**config.mk**
```make
export PLATFORM = asap7
export DESIGN_NAME = truth_table_sequencer
export DESIGN_NICKNAME = d
export VERILOG_FILES = /design/src/rtl/tt_pkg.sv /design/src/rtl/hold_timer.sv /design/src/rtl/truth_table_sequencer.sv
export SDC_FILE = /design/constraint.sdc
export NUM_CORES = 1
export LEC_CHECK = 0
export BUFFER_PORTS_ARGS = -buffer_cell BUFx2_ASAP7_75t_R
export CAP_MARGIN = 30
export CORE_MARGIN = 1.2
export CORE_UTILIZATION = 57
export CORNER = TC
export CTS_CLUSTER_SIZE = 12
export DETAILED_ROUTE_END_ITERATION = 16
export HOLD_SLACK_MARGIN = 5.0
export PLACE_DENSITY = 0.82
export SYNTH_ARGS = -nofsm -noshare
export SYNTH_HDL_FRONTEND = slang
export SYNTH_SLANG_ARGS = --single-unit
```
**constraint.sdc**
```tcl
# times in ps, capacitances in fF
create_clock -name clk -period 295 [get_ports clk]
set_input_delay 29.5 -clock clk [delete_from_list [all_inputs] [get_ports clk]]
set_output_delay 29.5 -clock clk [all_outputs]
set_load 2 [all_outputs]
```
**src/rtl/tt_pkg.sv**
```systemverilog
// rtl/tt_pkg.sv - shared types and constants for the truth-table sequencer
package tt_pkg;

  typedef enum logic [1:0] {
    IDLE = 2'd0,
    RUN  = 2'd1,
    DONE = 2'd2
  } tt_state_e;

  // y = ~b&~c | a&~b
  localparam logic [7:0] SILLY_TT = 8'h31;

  function automatic int nvec(input int n_in);
    return 2 ** n_in;
  endfunction

endpackage

```
**src/rtl/hold_timer.sv**
```systemverilog
// rtl/hold_timer.sv - per-vector hold counter; tick marks the last cycle of a hold window
module hold_timer #(
  parameter int HOLD_CYCLES = 10
) (
  input  logic clk,
  input  logic reset,
  input  logic clr,
  input  logic en,
  output logic tick
);

  localparam int W = $clog2(HOLD_CYCLES + 1);
  localparam logic [W-1:0] LAST = W'(HOLD_CYCLES - 1);

  logic [W-1:0] cnt;

  assign tick = en && (cnt == LAST);

  // Wraps by itself on tick so the next vector starts a fresh window
  always_ff @(posedge clk or posedge reset) begin
    if (reset) begin
      cnt <= '0;
    end else if (clr) begin
      cnt <= '0;
    end else if (en) begin
      if (tick) cnt <= '0;
      else      cnt <= cnt + 1'b1;
    end
  end

endmodule

```
**src/rtl/truth_table_sequencer.sv**
```systemverilog
// rtl/truth_table_sequencer.sv - sweeps all input vectors and checks y_i against a golden table
// Optional mismatch_mask output when TT_ERRLOG_EN is defined.
module truth_table_sequencer
  import tt_pkg::*;
#(
  parameter int                    N_IN        = 3,
  parameter int                    HOLD_CYCLES = 10,
  parameter logic [(1<<N_IN)-1:0]  EXPECTED    = SILLY_TT
) (
  input  logic                   clk,
  input  logic                   reset,
  input  logic                   start,
  output logic [N_IN-1:0]        vec_o,
  input  logic                   y_i,
  output logic                   busy,
  output logic                   done,
  output logic                   pass,
  output logic [N_IN:0]          err_count,
`ifdef TT_ERRLOG_EN
  output logic [(1<<N_IN)-1:0]   mismatch_mask,
`endif
  output logic [N_IN-1:0]        fail_vec
);

  localparam int NVEC = nvec(N_IN);
  localparam logic [N_IN-1:0] LAST_VEC = N_IN'(NVEC - 1);

  tt_state_e       state, state_d;
  logic [N_IN-1:0] vec_d, fail_d;
  logic [N_IN:0]   err_d;
  logic            busy_d, done_d, pass_d;
  logic            clr, en, tick, mism;
`ifdef TT_ERRLOG_EN
  logic [NVEC-1:0] mask_d;
`endif

  hold_timer #(.HOLD_CYCLES(HOLD_CYCLES)) u_hold_timer (
    .clk   (clk),
    .reset (reset),
    .clr   (clr),
    .en    (en),
    .tick  (tick)
  );

  always_ff @(posedge clk or posedge reset) begin
    if (reset) begin
      state     <= IDLE;
      vec_o     <= '0;
      busy      <= 1'b0;
      done      <= 1'b0;
      pass      <= 1'b0;
      err_count <= '0;
      fail_vec  <= '0;
`ifdef TT_ERRLOG_EN
      mismatch_mask <= '0;
`endif
    end else begin
      state     <= state_d;
      vec_o     <= vec_d;
      busy      <= busy_d;
      done      <= done_d;
      pass      <= pass_d;
      err_count <= err_d;
      fail_vec  <= fail_d;
`ifdef TT_ERRLOG_EN
      mismatch_mask <= mask_d;
`endif
    end
  end

  always_comb begin
    state_d = state;
    vec_d   = vec_o;
    busy_d  = busy;
    done_d  = done;
    pass_d  = pass;
    err_d   = err_count;
    fail_d  = fail_vec;
`ifdef TT_ERRLOG_EN
    mask_d  = mismatch_mask;
`endif
    clr     = 1'b0;
    en      = 1'b0;
    mism    = (y_i != EXPECTED[vec_o]);
    case (state)
      IDLE, DONE: begin
        if (start) begin
          state_d = RUN;
          vec_d   = '0;
          busy_d  = 1'b1;
          done_d  = 1'b0;
          pass_d  = 1'b0;
          err_d   = '0;
          fail_d  = '0;
`ifdef TT_ERRLOG_EN
          mask_d  = '0;
`endif
          clr     = 1'b1;
        end
      end
      RUN: begin
        en = 1'b1;
        if (tick) begin
          if (mism) begin
            err_d = err_count + 1'b1;
            if (err_count == '0) fail_d = vec_o;
`ifdef TT_ERRLOG_EN
            mask_d[vec_o] = 1'b1;
`endif
          end
          // Pass is decided from the count including this final sample
          if (vec_o == LAST_VEC) begin
            state_d = DONE;
            busy_d  = 1'b0;
            done_d  = 1'b1;
            pass_d  = (err_d == '0);
          end else begin
            vec_d = vec_o + 1'b1;
          end
        end
      end
      default: state_d = IDLE;
    endcase
  end

endmodule

```
Word level (Yosys, flattened, before mapping)
Memory sizes are Yosys's and may differ from the RTL's.
Cells that the tools add are included.
{"block": "totals", "mem_bits_ro": 8, "memories": 1, "reg_bits": 19, "wordCells": 72, "inputBits": 4, "output_inout_bits": 13}
{"memory": "(no name shown)", "depth": 8, "word_bits": 1, "rd": 1, "rd_clocked_by_memory_dff": 0, "write_ports": 0, "line": "truth_table_sequencer.sv:84", "rtl": "mism = (y_i != EXPECTED[vec_o]);"}
{"block": "classes", "mux": 36, "eq_ne": 11, "add_sub_neg": 3, "magnitude_cmp": 1, "reduce_logical": 12}
{"op": "2-to-1 mux 4 bit", "count": 8}
{"op": "2-to-1 mux 3 bit", "count": 6}
{"op": "2-to-1 mux 1 bit", "count": 12}
{"op": "inequality test 2 bit (second input constant)", "count": 6}
{"op": "case mux 3 bit (2 select lines)", "count": 2}
{"op": "adder 4 x 1 -> 4 bit (second input constant)", "count": 2}
{"op": "zero test 4 bit", "count": 2}
{"op": "case mux 4 bit (2 select lines)", "count": 1}
{"op": "AND reduction 4 bit", "count": 2}
{"op": "2-to-1 mux 2 bit", "count": 3}
{"op": "case mux 1 bit (2 select lines)", "count": 3}
{"op": "AND reduction 3 bit", "count": 2}
{"op": "AND reduction 5 bit", "count": 1}
{"op": "equality test 4 bit (second input constant)", "count": 1}
{"op": "less-than comparator 3 x 4 -> 1 bit (second input constant)", "count": 1}
{"op": "case mux 2 bit (2 select lines)", "count": 1}
{"op": "nonzero test 2 bit", "count": 2}
{"op": "adder 3 x 1 -> 3 bit (second input constant)", "count": 1}
{"op": "equality test 3 bit (second input constant)", "count": 1}
{"op": "equality test 2 x 1 -> 1 bit (second input constant)", "count": 1}
{"op": "equality test 2 bit (second input constant)", "count": 1}
{"op": "zero test 2 bit", "count": 1}
{"op": "OR reduction 2 bit", "count": 1}
{"op": "logical AND 1 bit", "count": 1}
{"op": "inequality test 1 bit", "count": 1}

Logic depth before layout (Yosys ltp)
Gate-level depths: netlist of run 1.
{"block": "logic_depth", "ltp_word": 10, "mapped_depth": 5, "ltp_nobuf": 5}

Modules after synthesis
Synthesis of run 1 repeated with hierarchy kept, for this count alone.
{"block": "unflattened", "hier_cells": 128, "hier_area_um2": 16.680}
{"module": "truth_table_sequencer", "n_inst": 1, "seq_area_each_um2": 5.686, "area_each_um2": 13.253, "cells_each": 102}
{"module": "hold_timer", "n_inst": 1, "seq_area_each_um2": 1.516, "area_each_um2": 3.426, "cells_each": 26}

Worst setup path after synthesis of run 1
No wires, ideal clock.
{"block": "synth_path", "path_kind": "flip-flop to flip-flop", "from": "reg vec_o[2]", "to": "reg fail_vec[0]", "setup_ps": 20.6, "t_required_ps": 274.4, "t_arrival_ps": 224.2, "path_slack_ps": 50.2, "path_buffers": 0, "stages_incl_launch_ff": 6, "synth_period_minus_slack_ps": 244.8, "cell_sequence": "DFFASRHQNx1 INVx4 OA21x2 XOR2x1 AND5x1 AO221x2"}
{"block": "synth_via", "elab_chain_cells": 5}
{"element": "start: declaration", "line": "truth_table_sequencer.sv:13", "rtl": "output logic [N_IN-1:0] vec_o,"}
{"element": "start signal: assignment", "line": "truth_table_sequencer.sv:59", "rtl": "vec_o <= vec_d;"}
{"element": "memory read (8 x 1 bit)"}
{"element": "2-to-1 mux 1 bit (not written as such)", "line": "truth_table_sequencer.sv:84"}
{"element": "inequality test 1 bit", "line": "truth_table_sequencer.sv:84"}
{"element": "inequality test 2 bit (no line)"}
{"element": "AND reduction 5 bit (no line)"}
{"element": "end signal: assignment", "line": "truth_table_sequencer.sv:64", "rtl": "fail_vec <= fail_d;"}
{"element": "end: declaration", "line": "truth_table_sequencer.sv:22", "rtl": "output logic [N_IN-1:0] fail_vec"}
No other way between the ends. The select of a mux whose other input is x is not followed.
A chain may end at the register's enable or synchronous reset.

Worst setup path in the final report of run 1
{"block": "layout_path", "from": "reg u_hold_timer.cnt[0]", "to": "reg fail_vec[1]"}
{"block": "layout_via", "elab_chain_cells": 4}
{"element": "start: declaration", "line": "hold_timer.sv:15", "rtl": "logic [W-1:0] cnt;"}
{"element": "start signal: assignment", "line": "hold_timer.sv:27", "rtl": "else cnt <= cnt + 1'b1;"}
{"element": "equality test 4 bit", "line": "hold_timer.sv:17", "rtl": "assign tick = en && (cnt == LAST);"}
{"element": "logical AND 1 bit", "line": "hold_timer.sv:17"}
{"element": "inequality test 2 bit (no line)"}
{"element": "AND reduction 5 bit (no line)"}
No other way between the ends.

==> results of run 1 <==
==> final timing paths <==
path / startpoint / to / slack, ps / cells past startpoint
worst max-delay path: u_hold_timer.cnt[0]$_DFFE_PP0P_ / fail_vec[1]$_DFFE_PP0P_ / 34 / 5
worst min-delay path: reset / err_count[0]$_DFFE_PP0P_ / 15 / 2
worst max register to register: u_hold_timer.cnt[0]$_DFFE_PP0P_ / fail_vec[1]$_DFFE_PP0P_ / 34 / 5
worst min register to register: busy$_DFFE_PP0P_ / busy$_DFFE_PP0P_ / 57 / 1
max in group asynchronous: reset / err_count[3]$_DFFE_PP0P_ / 250 / 2
min in group clk: start / state[1]$_DFFE_PP0P_ / 20 / 4
==> power groups by stage <==
stage	logic (mW)	registers (mW)	clock network, mW
6_report	0.223	0.135	0.0481
5_1_grt	0.234	0.137	0.0514
4_1_cts	0.223	0.135	0.0492
3_5_place_dp	0.221	0.137	0
3_3_place_gp	0.220	0.137	0
2_1_floorplan	0.188	0.134	0
==> metrics by stage <==
| stage | utilization | area [um2] |
|---|---|---|
| final | 0.7363 | 20.40 |
| after CTS | 0.7363 | 20.40 |
| after global placement | 0.7184 | 19.90 |
| after detailed placement | 0.7184 | 19.90 |
| after floorplan | - | 17.71 |
| after global routing | 0.7363 | 20.40 |
==> metal layers <==
metal  part of all wire  up-vias  global-route usage
M7                    0        -                   0
M6                    0        0                   0
M5                0.038        0             0.01977
M4                 0.12       12             0.02135
M3                 0.47       72              0.1184
M1                    -      464                   -
M2                 0.36      658              0.1476
==> sequential cells by signal, indices dropped and copies added, names as in the netlist <==
name              cells
u_hold_timer.cnt      4
err_count             4
state                 2
fail_vec              3
done                  1
pass                  1
vec_o                 3
busy                  1
==> placed cells by master, fill, tap and decap left out, types with 2 or more instances in the layout <==
master       synthesis  final
DFFASRHQNx1         19     19
OAI21x1              3      3
OR2x2                3      3
XNOR2x2              5      5
AND2x4               2      2
NAND2x1              5      5
AND5x1               2      2
TIEHIx1              1     19
AOI21x1              2      2
INVx2                6      6
AO32x1               2      2
NOR2x1               4      4
OR4x1                2      2
OAI22x1              2      2
OR3x1                7      7
AND3x1               5      5
AND2x2               7      7
AND4x1               3      3
AO221x2              2      2
OA21x2               5      5
BUFx2                0     20
INVx1               12     12
AO21x1               9      9
==> worst max-delay path, stage by stage, from the launching register on <==
cell and delay, ps:
DFFASRHQNx1 80, INVx2 20, AND4x2 49, AO21x1 30, AND5x1 43, AO221x2 23
==> final cells by class <==
| class | count | area, um2 |
|---|---|---|
| Sequential cell | 19 | 7.203 |
| Clock buffer | 4 | 0.4228 |
| Tap cell | 38 | 1.108 |
| Timing Repair Buffer | 17 | 1.239 |
| Tie cell | 19 | 0.8311 |
| Inverter | 19 | 0.9623 |
| Fill cell | 144 | 7.305 |
| Multi-Input combinational cell | 79 | 8.631 |
==> logic make-up after synthesis <==
kind of cell | count (synthesis) | share of synthesized area
compound gates | 30 | 0.2050
flops | 19 | 0.4255
other cells | 1 | 0.002584
xor+xnor | 7 | 0.06804
simple gates | 42 | 0.2369
buf+inv | 20 | 0.06202
==> reports/qor.yml, run 1 <==
run_status:
  outcome: "completed"
clock_network:
  clkSlewWorstSetupHoldPaths_ps: 33
  clock-sinks: 19
  postCtsHoldBufs: 1
  cts_buffers: 3
  clock_path_buffers: 2
  cts_setup_buffers: 0
  insertion_delay_ps: 46
  clockRootBuffer: "BUFx2"
  cts_resized: 0
  cts_tree: "built"
  cts_max_level: 1
yosys:
  synthArstFlopShare: 1.000
  yosysUniqueCellTypes: 33
  yosysMostFrequentCell: "DFFASRHQNx1"
  netlist_instances: 119
  synth_top_cell_by_area: "DFFASRHQNx1"
  ys_seq_area_frac: 0.4255
  synthTopCellsByArea: "DFFASRHQNx1 43%, XNOR2x2 4.7%, AO21x1 4.7%"
  synth_warnings: 1
  synth_common_cells: "19 x DFFASRHQNx1, 12 x INVx1, 9 x AO21x1, 7 x AND2x2, 7 x OR3x1"
  netlist_area_um2: 16.93
  ys_seq_elements: 19
  synth_top_area_frac: 0.4255
  syn_area_per_cell_um2: 0.1422
  synthFlopType: "DFFASRHQNx1"
drt:
  drt_iter0_drc: 59
  route.detailed.drc: 0
  m3_length_um: 137
  wl_m4_um: 35
  firstDrtPassIters: 3
  viasPerCell: 6.185
  ant_nets: 0
  drt-wirelength-per-cell_um: 1.487
  dr_total_vias: 1206
  wl_m2_um: 105
  totalWireLength_um: 290
sta:
  rsz0062_at_grt: "no"
  worst_pin_slew_ps: 154.9
  fin_crit_sh: 0.8836
  fmax_ghz: 3.836
  slew_headroom: 0.5160
  hold_slack_ps: 14.85
  finalSetupTns_ps: 0
  clock_skew_ps: 3.782
  finalHoldViolCount: 0
  min_period_ps: 260.7
  setup_viol: 0
  slew_violations: 0
  fin_ws_ps: 34.34
grt:
  grt-ovfl-total: 0
  track_usage: 0.06256
  grt_max_degree: 20
  grt_pass1_vias: 1108
  grt_pass1_wl_um: 494
floorplan:
  rows: 19
  fp.dieArea_um2: 61.61
  start_util: 0.6110
  io_pins: 17
  die_x_um: 7.849
  die_y_um: 7.849
  coreArea_um2: 27.70
placement:
  dp_slack_ps: 42.90
  gp_congestion: 0.5102
  dp_hpwl_um: 226.8
  io_buffer_count: 16
  dp.cells: 190
power:
  power.static_leakage_nw: 15.61
  power_density_mw_per_mm2: 19900
  switching_share: 0.4165
  peakVddDrop_mv: 8.465
  internal_power_mw: 0.2368
  clkPwrFrac: 0.119
  switchingPower_mw: 0.1690
  power_mw: 0.4058
  comb_power_share: 0.549
  seq_power_share: 0.333
finish:
  nets: 162
  syn_to_final_growth_pct: 20.50
  drive_above_1_share: 0.3631
  diodes: 0
  final_cells: 195
setup_path:
  worstPathRequired_ps: 325
  crit_path_max_fanout: 6
  startpoint_type: "flip-flop"
  crit_arrival_ps: 290
  crit_path_end_kind: "flip-flop"
  path_class: "flip-flop to flip-flop"
job:
  maxCapViolCount: 0
hold_path:
  hold_class: "input pin to async pin"
Note: power is estimated with default switching activity, not from simulation.
==> run 2, diff against run 1 <==
Settings changed: SYNTH_HIERARCHICAL set to 1, SYNTH_MINIMUM_KEEP_SIZE set to 0.
==> reports/qor.yml, run 2 <==
run_status:
  outcome: "complete, but fails checks"  # was completed
  violations: "setup timing"
finish:
  diodes: 0  # unchanged
  layout_common_cells: "23 x BUFx2, 20 x INVx1, 19 x DFFASRHQNx1, 19 x TIEHIx1, 18 x BUFx3"  # was 20 x BUFx2, 19 x DFFASRHQNx1, 19 x TIEHIx1, 12 x INVx1, 9 x AO21x1
  final_common_cell: "BUFx2"  # unchanged
  syn_to_final_growth_pct: 31.29  # was 20.50%
  fill_cells: 131  # was 144
  drive_above_1_share: 0.3587  # was 0.3631
  nets: 189  # was 162
  fin_area_um2: 21.90  # was 20.40 um2
  top_regs: "err_count: 4 flops, u_hold_timer/cnt: 4 flops"  # was err_count: 4 flops, u_hold_timer.cnt: 4 flops
power:
  power_mw: 0.3535  # was 0.4058 mW
  peakVddDrop_mv: 8.881  # was 8.465 mV
  power.static_leakage_nw: 17.77  # was 15.61 nW
  power_density_mw_per_mm2: 16140  # was 19900 mW/mm2
yosys:
  synthFlopType: "DFFASRHQNx1"  # unchanged
  synthTopCellsByArea: "DFFASRHQNx1 43%, AO21x1 5.8%, OR3x1 5.8%"  # was DFFASRHQNx1 43%, XNOR2x2 4.7%, AO21x1 4.7%
  yosysUniqueCellTypes: 29  # was 33
  synth_common_cells: "21 x INVx1, 19 x DFFASRHQNx1, 11 x AO21x1, 11 x OR3x1"  # was 19 x DFFASRHQNx1, 12 x INVx1, 9 x AO21x1, 7 x AND2x2, 7 x OR3x1
  netlist_instances: 128  # was 119
  synthArstFlopShare: 1.000  # unchanged
  synth_top_area_frac: 0.4318  # was 0.4255
  yosysMostFrequentCell: "INVx1"  # was DFFASRHQNx1
  ys_seq_area_frac: 0.4318  # was 0.4255
  netlist_area_um2: 16.68  # was 16.93 um2
  ys_seq_elements: 19  # unchanged
  synth_warnings: 33  # was 1
  syn_area_per_cell_um2: 0.1303  # was 0.1422 um2
  synth_top_cell_by_area: "DFFASRHQNx1"  # unchanged
sta:
  rsz0062_at_grt: "yes"  # was no
  finalHoldViolCount: 0  # unchanged
  clock_skew_ps: 3.514  # was 3.782 ps
  fin_crit_sh: 1.085  # was 0.8836
  worst_pin_slew_ps: 130.0  # was 154.9 ps
  fmax_ghz: 3.124  # was 3.836 GHz
  setup_viol: 9  # was 0
  slew_headroom: 0.5939  # was 0.5160
  hold_slack_ps: 16.16  # was 14.85 ps
  fin_ws_ps: -25.11  # was 34.34 ps
  min_period_ps: 320.1  # was 260.7 ps
  slew_violations: 0  # unchanged
placement:
  dp_hpwl_um: 260.9  # was 226.8 um
  placed_area_um2: 20.95  # was 19.90 um2
  gp_congestion: 0.5405  # was 0.5102
  io_buffer_count: 16  # unchanged
drt:
  viasPerCell: 6.167  # was 6.185
  ant_nets: 0  # unchanged
  drt-wirelength-per-cell_um: 1.482  # was 1.487 um
  firstDrtPassIters: 3  # unchanged
  dr_total_vias: 1369  # was 1206
  drt_iter0_drc: 27  # was 59
  route.detailed.drc: 0  # unchanged
  totalWireLength_um: 329  # was 290 um
floorplan:
  coreArea_um2: 27.43  # was 27.70 um2
  io_pins: 17  # unchanged
  start_util: 0.6082  # was 0.6110
  fp.dieArea_um2: 60.98  # was 61.61 um2
  die_y_um: 7.809  # was 7.849 um
  rows: 19  # unchanged
  die_x_um: 7.809  # was 7.849 um
setup_path:
  slowest_delay_ps: 69  # was 80 ps
  crit_arrival_ps: 349  # was 290 ps
  startpoint_type: "flip-flop"  # unchanged
  crit_family: "simple AND/OR/NAND/NOR gates"  # unchanged
  critPathBufInv: 4  # was 1
  cp_slowest_cell: "DFFASRHQNx1"  # unchanged
  path_class: "flip-flop to flip-flop"  # unchanged
  crit_path_end_kind: "flip-flop"  # unchanged
  crit_path_max_fanout: 5  # was 6
  path_cells: "INVx2 -> NAND2x2 -> INVx3 -> INVx3 -> NOR2x2 -> AND4x1 -> INVx1 -> OR3x1 -> NAND2x2 -> AND5x1 -> AO221x1"  # was INVx2 -> AND4x2 -> AO21x1 -> AND5x1 -> AO221x2
  worstPathRequired_ps: 324  # was 325 ps
clock_network:
  insertion_delay_ps: 45  # was 46 ps
  cts_tree: "built"  # unchanged
  clkSlewWorstSetupHoldPaths_ps: 31  # was 33 ps
  cts_buffers: 3  # unchanged
  clock-sinks: 19  # unchanged
  clock_path_buffers: 2  # unchanged
  clockRootBuffer: "BUFx2"  # unchanged
  cts_max_level: 1  # unchanged
grt:
  grt_pass1_wl_um: 563  # was 494 um
  track_usage: 0.07020  # was 0.06256
  grt_pass1_vias: 1260  # was 1108
  grt-ovfl-total: 0  # unchanged
  grt_max_degree: 16  # was 20
job:
  maxCapViolCount: 0  # unchanged
hold_path:
  hold_class: "input pin to async pin"  # unchanged
[run 2: area by class of cell]
class,count,area (um2),share of cell area
inverters,26,1.268,0.05792
multi-input cells,79,8.238,0.3762
well taps,38,1.108,0.05060
repair buffers,37,2.960,0.1352
clock buffers,4,0.2916,0.01332
tie cells,19,0.8311,0.03795
flip-flops and latches,19,7.203,0.3289
[run 2: worst reg2reg max path, stage by stage, from the launching register on]
cell         delay, ps
DFFASRHQNx1         69
INVx2               18
NAND2x2             13
INVx3               11
INVx3                9
NOR2x2              11
AND4x1              34
INVx1               15
OR3x1               40
NAND2x2             20
AND5x1              42
AO221x1             22
[run 2: where the power goes]
group | internal (mW) | switching (mW) | leakage (nW) | total, mW
logic | 0.0949 | 0.0985 | 14.3 | 0.193
registers | 0.0988 | 0.0251 | 3.17 | 0.124
clock network | 0.0139 | 0.0224 | 0.273 | 0.0363
[run 2: worst paths after layout]
kind	startpoint	to	slack, ps	cells after the start
min in group clk	start	state[1]$_DFFE_PP0P_	21	4
max	state[0]$_DFFE_PP0P_	fail_vec[0]$_DFFE_PP0P_	-25	11
max in group asynchronous	reset	done$_DFFE_PP0P_	240	3
min reg2reg	err_count[3]$_DFFE_PP0P_	err_count[3]$_DFFE_PP0P_	66	1
min	reset	u_hold_timer/cnt[1]$_DFFE_PP0P_	16	4
max reg2reg	state[0]$_DFFE_PP0P_	fail_vec[0]$_DFFE_PP0P_	-25	11
[run 2: logic make-up (layout without fill, tap and decap cells)]
| logic type | count (synthesis) | after routing | share of synthesized area |
|---|---|---|---|
| AND/OR/NAND/NOR | 50 | 50 | 0.2771 |
| buffers and inverters | 28 | 67 | 0.08304 |
| AO/OA/AOI/OAI | 25 | 25 | 0.1626 |
| flip-flops | 19 | 19 | 0.4318 |
| XOR/XNOR | 4 | 4 | 0.04021 |
| other | 2 | 19 | 0.005245 |
[run 2: routing by layer]
layer | wire (um) | track usage
M6 | 0 | 0
M5 | 4 | 0.01201
M7 | 0 | 0
M2 | 116 | 0.1674
M4 | 46 | 0.02204
M3 | 163 | 0.1408
[run 2: metrics by stage]
stage | setup slack (ps) | setup TNS [ps] | std cells | utilization
floorplan | -49.68 | -260.2 | 145 | -
global placement | -12.89 | -63.68 | 210 | 0.7640
detailed placement | -19.61 | -111.6 | 210 | 0.7640
CTS | -23.30 | -140.4 | 221 | 0.7953
global route | -32.77 | -228.6 | 222 | 0.7985
finish | -25.11 | -154.4 | 222 | 0.7985
[run 2: timing repair]
item / CTS / global route
setup buffers: 4 / 2
endpoints found under the hold margin: 5 / 0
endpoints found under the setup margin: 9 / 11
pin swaps: 6 / 5
hold buffers: 3 / 0
resized for setup: 0 / 0
==> run 3, diff against run 2 <==
Settings changed: BUFFER_PORTS_ARGS -buffer_cell BUFx2_ASAP7_75t_R to -buffer_cell BUFx3_ASAP7_75t_R.
==> reports/qor.yml, run 3 (synthesis results as in run 2) <==
finish:
  drive_above_1_share: 0.3607  # was 0.3587
  syn_to_final_growth_pct: 32.25  # was 31.29%
  final_cells: 221  # was 222
  postLayoutCoreUtil: 0.8044  # was 0.7985
  nets: 188  # was 189
  top_regs: "err_count: 4 flops, u_hold_timer/cnt: 4 flops"  # unchanged
  layout_common_cells: "33 x BUFx3, 19 x INVx1, 19 x DFFASRHQNx1, 19 x TIEHIx1"  # was 23 x BUFx2, 20 x INVx1, 19 x DFFASRHQNx1, 19 x TIEHIx1, 18 x BUFx3
  final_common_cell: "BUFx3"  # was BUFx2
  diodes: 0  # unchanged
power:
  comb_power_share: 0.552  # was 0.547
  seq_power_share: 0.345  # was 0.350
  power_density_mw_per_mm2: 16240  # was 16140 mW/mm2
  switchingPower_mw: 0.1455  # was 0.1460 mW
  peakVddDrop_mv: 9.331  # was 8.881 mV
  clkPwrFrac: 0.103  # about the same
  power.static_leakage_nw: 18.51  # was 17.77 nW
  power_mw: 0.3583  # was 0.3535 mW
  internal_power_mw: 0.2128  # was 0.2076 mW
  switching_share: 0.4060  # was 0.4129
floorplan:
  die_y_um: 7.809  # unchanged
  start_util: 0.6082  # unchanged
  die_x_um: 7.809  # unchanged
  coreArea_um2: 27.43  # unchanged
  rows: 19  # unchanged
  io_pins: 17  # unchanged
  fp.dieArea_um2: 60.98  # unchanged
setup_path:
  crit_arrival_ps: 345  # was 349 ps
  crit_path_end_kind: "flip-flop"  # unchanged
  cp_slowest_cell: "DFFASRHQNx1"  # unchanged
  path_cells: "INVx2 -> NAND2x2 -> INVx3 -> INVx3 -> NOR2x2 -> AND4x1 -> INVx2 -> OR3x1 -> NAND2x2 -> AND5x1 -> AO221x1"  # was INVx2 -> NAND2x2 -> INVx3 -> INVx3 -> NOR2x2 -> AND4x1 -> INVx1 -> OR3x1 -> NAND2x2 -> AND5x1 -> AO221x1
  slowest_delay_ps: 71  # was 69 ps
  startpoint_type: "flip-flop"  # unchanged
  critPathBufInv: 4  # unchanged
  crit_family: "simple AND/OR/NAND/NOR gates"  # unchanged
  worstPathRequired_ps: 328  # was 324 ps
  crit_path_max_fanout: 5  # unchanged
  path_class: "flip-flop to flip-flop"  # unchanged
sta:
  fmax_ghz: 3.203  # was 3.124 GHz
  min_period_ps: 312.2  # was 320.1 ps
  finalHoldViolCount: 0  # unchanged
  hold_slack_ps: 13.95  # was 16.16 ps
  setup_viol: 9  # unchanged
  clock_skew_ps: 3.543  # was 3.514 ps
  rsz0062_at_grt: "yes"  # unchanged
  fin_crit_sh: 1.058  # was 1.085
  slew_headroom: 0.6042  # was 0.5939
  fin_ws_ps: -17.17  # was -25.11 ps
  slew_violations: 0  # unchanged
  worst_pin_slew_ps: 126.7  # was 130.0 ps
clock_network:
  cts_tree: "built"  # unchanged
  cts_max_level: 1  # unchanged
  clockRootBuffer: "BUFx2"  # unchanged
  cts_buffers: 3  # unchanged
  clock_path_buffers: 2  # unchanged
  insertion_delay_ps: 45  # about the same
  clkSlewWorstSetupHoldPaths_ps: 32  # was 31 ps
  clock-sinks: 19  # unchanged
drt:
  totalWireLength_um: 323  # was 329 um
  drt-wirelength-per-cell_um: 1.462  # was 1.482 um
  ant_nets: 0  # unchanged
  firstDrtPassIters: 4  # was 3
  route.detailed.drc: 0  # unchanged
  drt_iter0_drc: 35  # was 27
  viasPerCell: 6.217  # was 6.167
  dr_total_vias: 1374  # was 1369
run_status:
  violations: "setup timing"  # unchanged
  outcome: "complete, but fails checks"  # unchanged
job:
  maxCapViolCount: 0  # unchanged
placement:
  dp_hpwl_um: 252.2  # was 260.9 um
  io_buffer_count: 16  # unchanged
  gp_congestion: 0.5373  # was 0.5405
  dp.cells: 210  # unchanged
grt:
  grt_pass1_wl_um: 540  # was 563 um
  grt_pass1_vias: 1215  # was 1260
  grt-ovfl-total: 0  # unchanged
  track_usage: 0.06898  # was 0.07020
  grt_max_degree: 16  # unchanged
hold_path:
  hold_class: "input pin to async pin"  # unchanged
run 3: cell count changes in the layout (fill, tap and decap cells not counted):
cell   delta
BUFx2    -16
BUFx3    +15
INVx1     -1
INVx2     +1
run 3: stage by stage:
| stage | cell area [um2] | setup WS, ps | TNS [ps] |
|---|---|---|---|
| 2_1_floorplan | 17.77 | -49.68 | -260.2 |
| 3_3_place_gp | 21.18 | -13.65 | -65.39 |
| 3_5_place_dp | 21.18 | -17.77 | -93.74 |
| 4_1_cts | 22.02 | -18.42 | -106.8 |
| 5_1_grt | 22.06 | -28.73 | -224.7 |
| 6_report | 22.06 | -17.17 | -109.6 |
run 3: power groups by stage:
stage          Combinational (mW)  Sequential [mW]  Clock [mW]
6_report                    0.198            0.124      0.0369
5_1_grt                     0.208            0.125      0.0389
2_1_floorplan               0.138            0.126           0
4_1_cts                     0.196            0.123      0.0367
3_3_place_gp                0.190            0.125           0
3_5_place_dp                0.192            0.125           0
run 3: repair_timing:
item                                    in CTS  in global routing
resized for setup                            1                  1
hold endpoints to repair                     5                  0
pin swaps                                   10                 10
setup buffers                                3                  2
endpoints found under the setup margin       9                 13
hold buffers                                 3                  0
run 3: layout make-up:
| class | instances | area (um2) |
|---|---|---|
| clock buffer | 4 | 0.2916 |
| fill | 153 | 5.365 |
| inverter | 26 | 1.283 |
| multi-input combinational | 79 | 8.238 |
| sequential | 19 | 7.203 |
| tap | 38 | 1.108 |
| tie | 19 | 0.8311 |
| timing repair buffer | 36 | 3.106 |
run 3: final timing paths:
path                                          start                              end  slack (ps)  depth (start not counted)
min in group clk                              start             state[1]$_DFFE_PP0P_          18                          4
hold reg to reg            err_count[3]$_DFFE_PP0P_         err_count[3]$_DFFE_PP0P_          64                          1
setup / recovery               state[0]$_DFFE_PP0P_          fail_vec[1]$_DFFE_PP0P_         -17                         11
hold / removal                                reset  u_hold_timer/cnt[0]$_DFFE_PP0P_          14                          4
setup reg to reg               state[0]$_DFFE_PP0P_          fail_vec[1]$_DFFE_PP0P_         -17                         11
max in group asynchronous                     reset          fail_vec[2]$_DFFE_PP0P_         243                          3
run 3: worst min-delay path, delay by kind of cell:
kind	cells	cell delay (ps)
buffers and inverters	4	65
run 3: metal layers:
metal	up-vias	routed length [um]	share of wire	GRT usage
M1	519	-	-	-
M2	732	120	0.37	0.1660
M3	114	151	0.47	0.1319
M4	9	44	0.14	0.02204
M5	0	6	0.019	0.01836
M6	0	0	0	0
M7	-	0	0	0
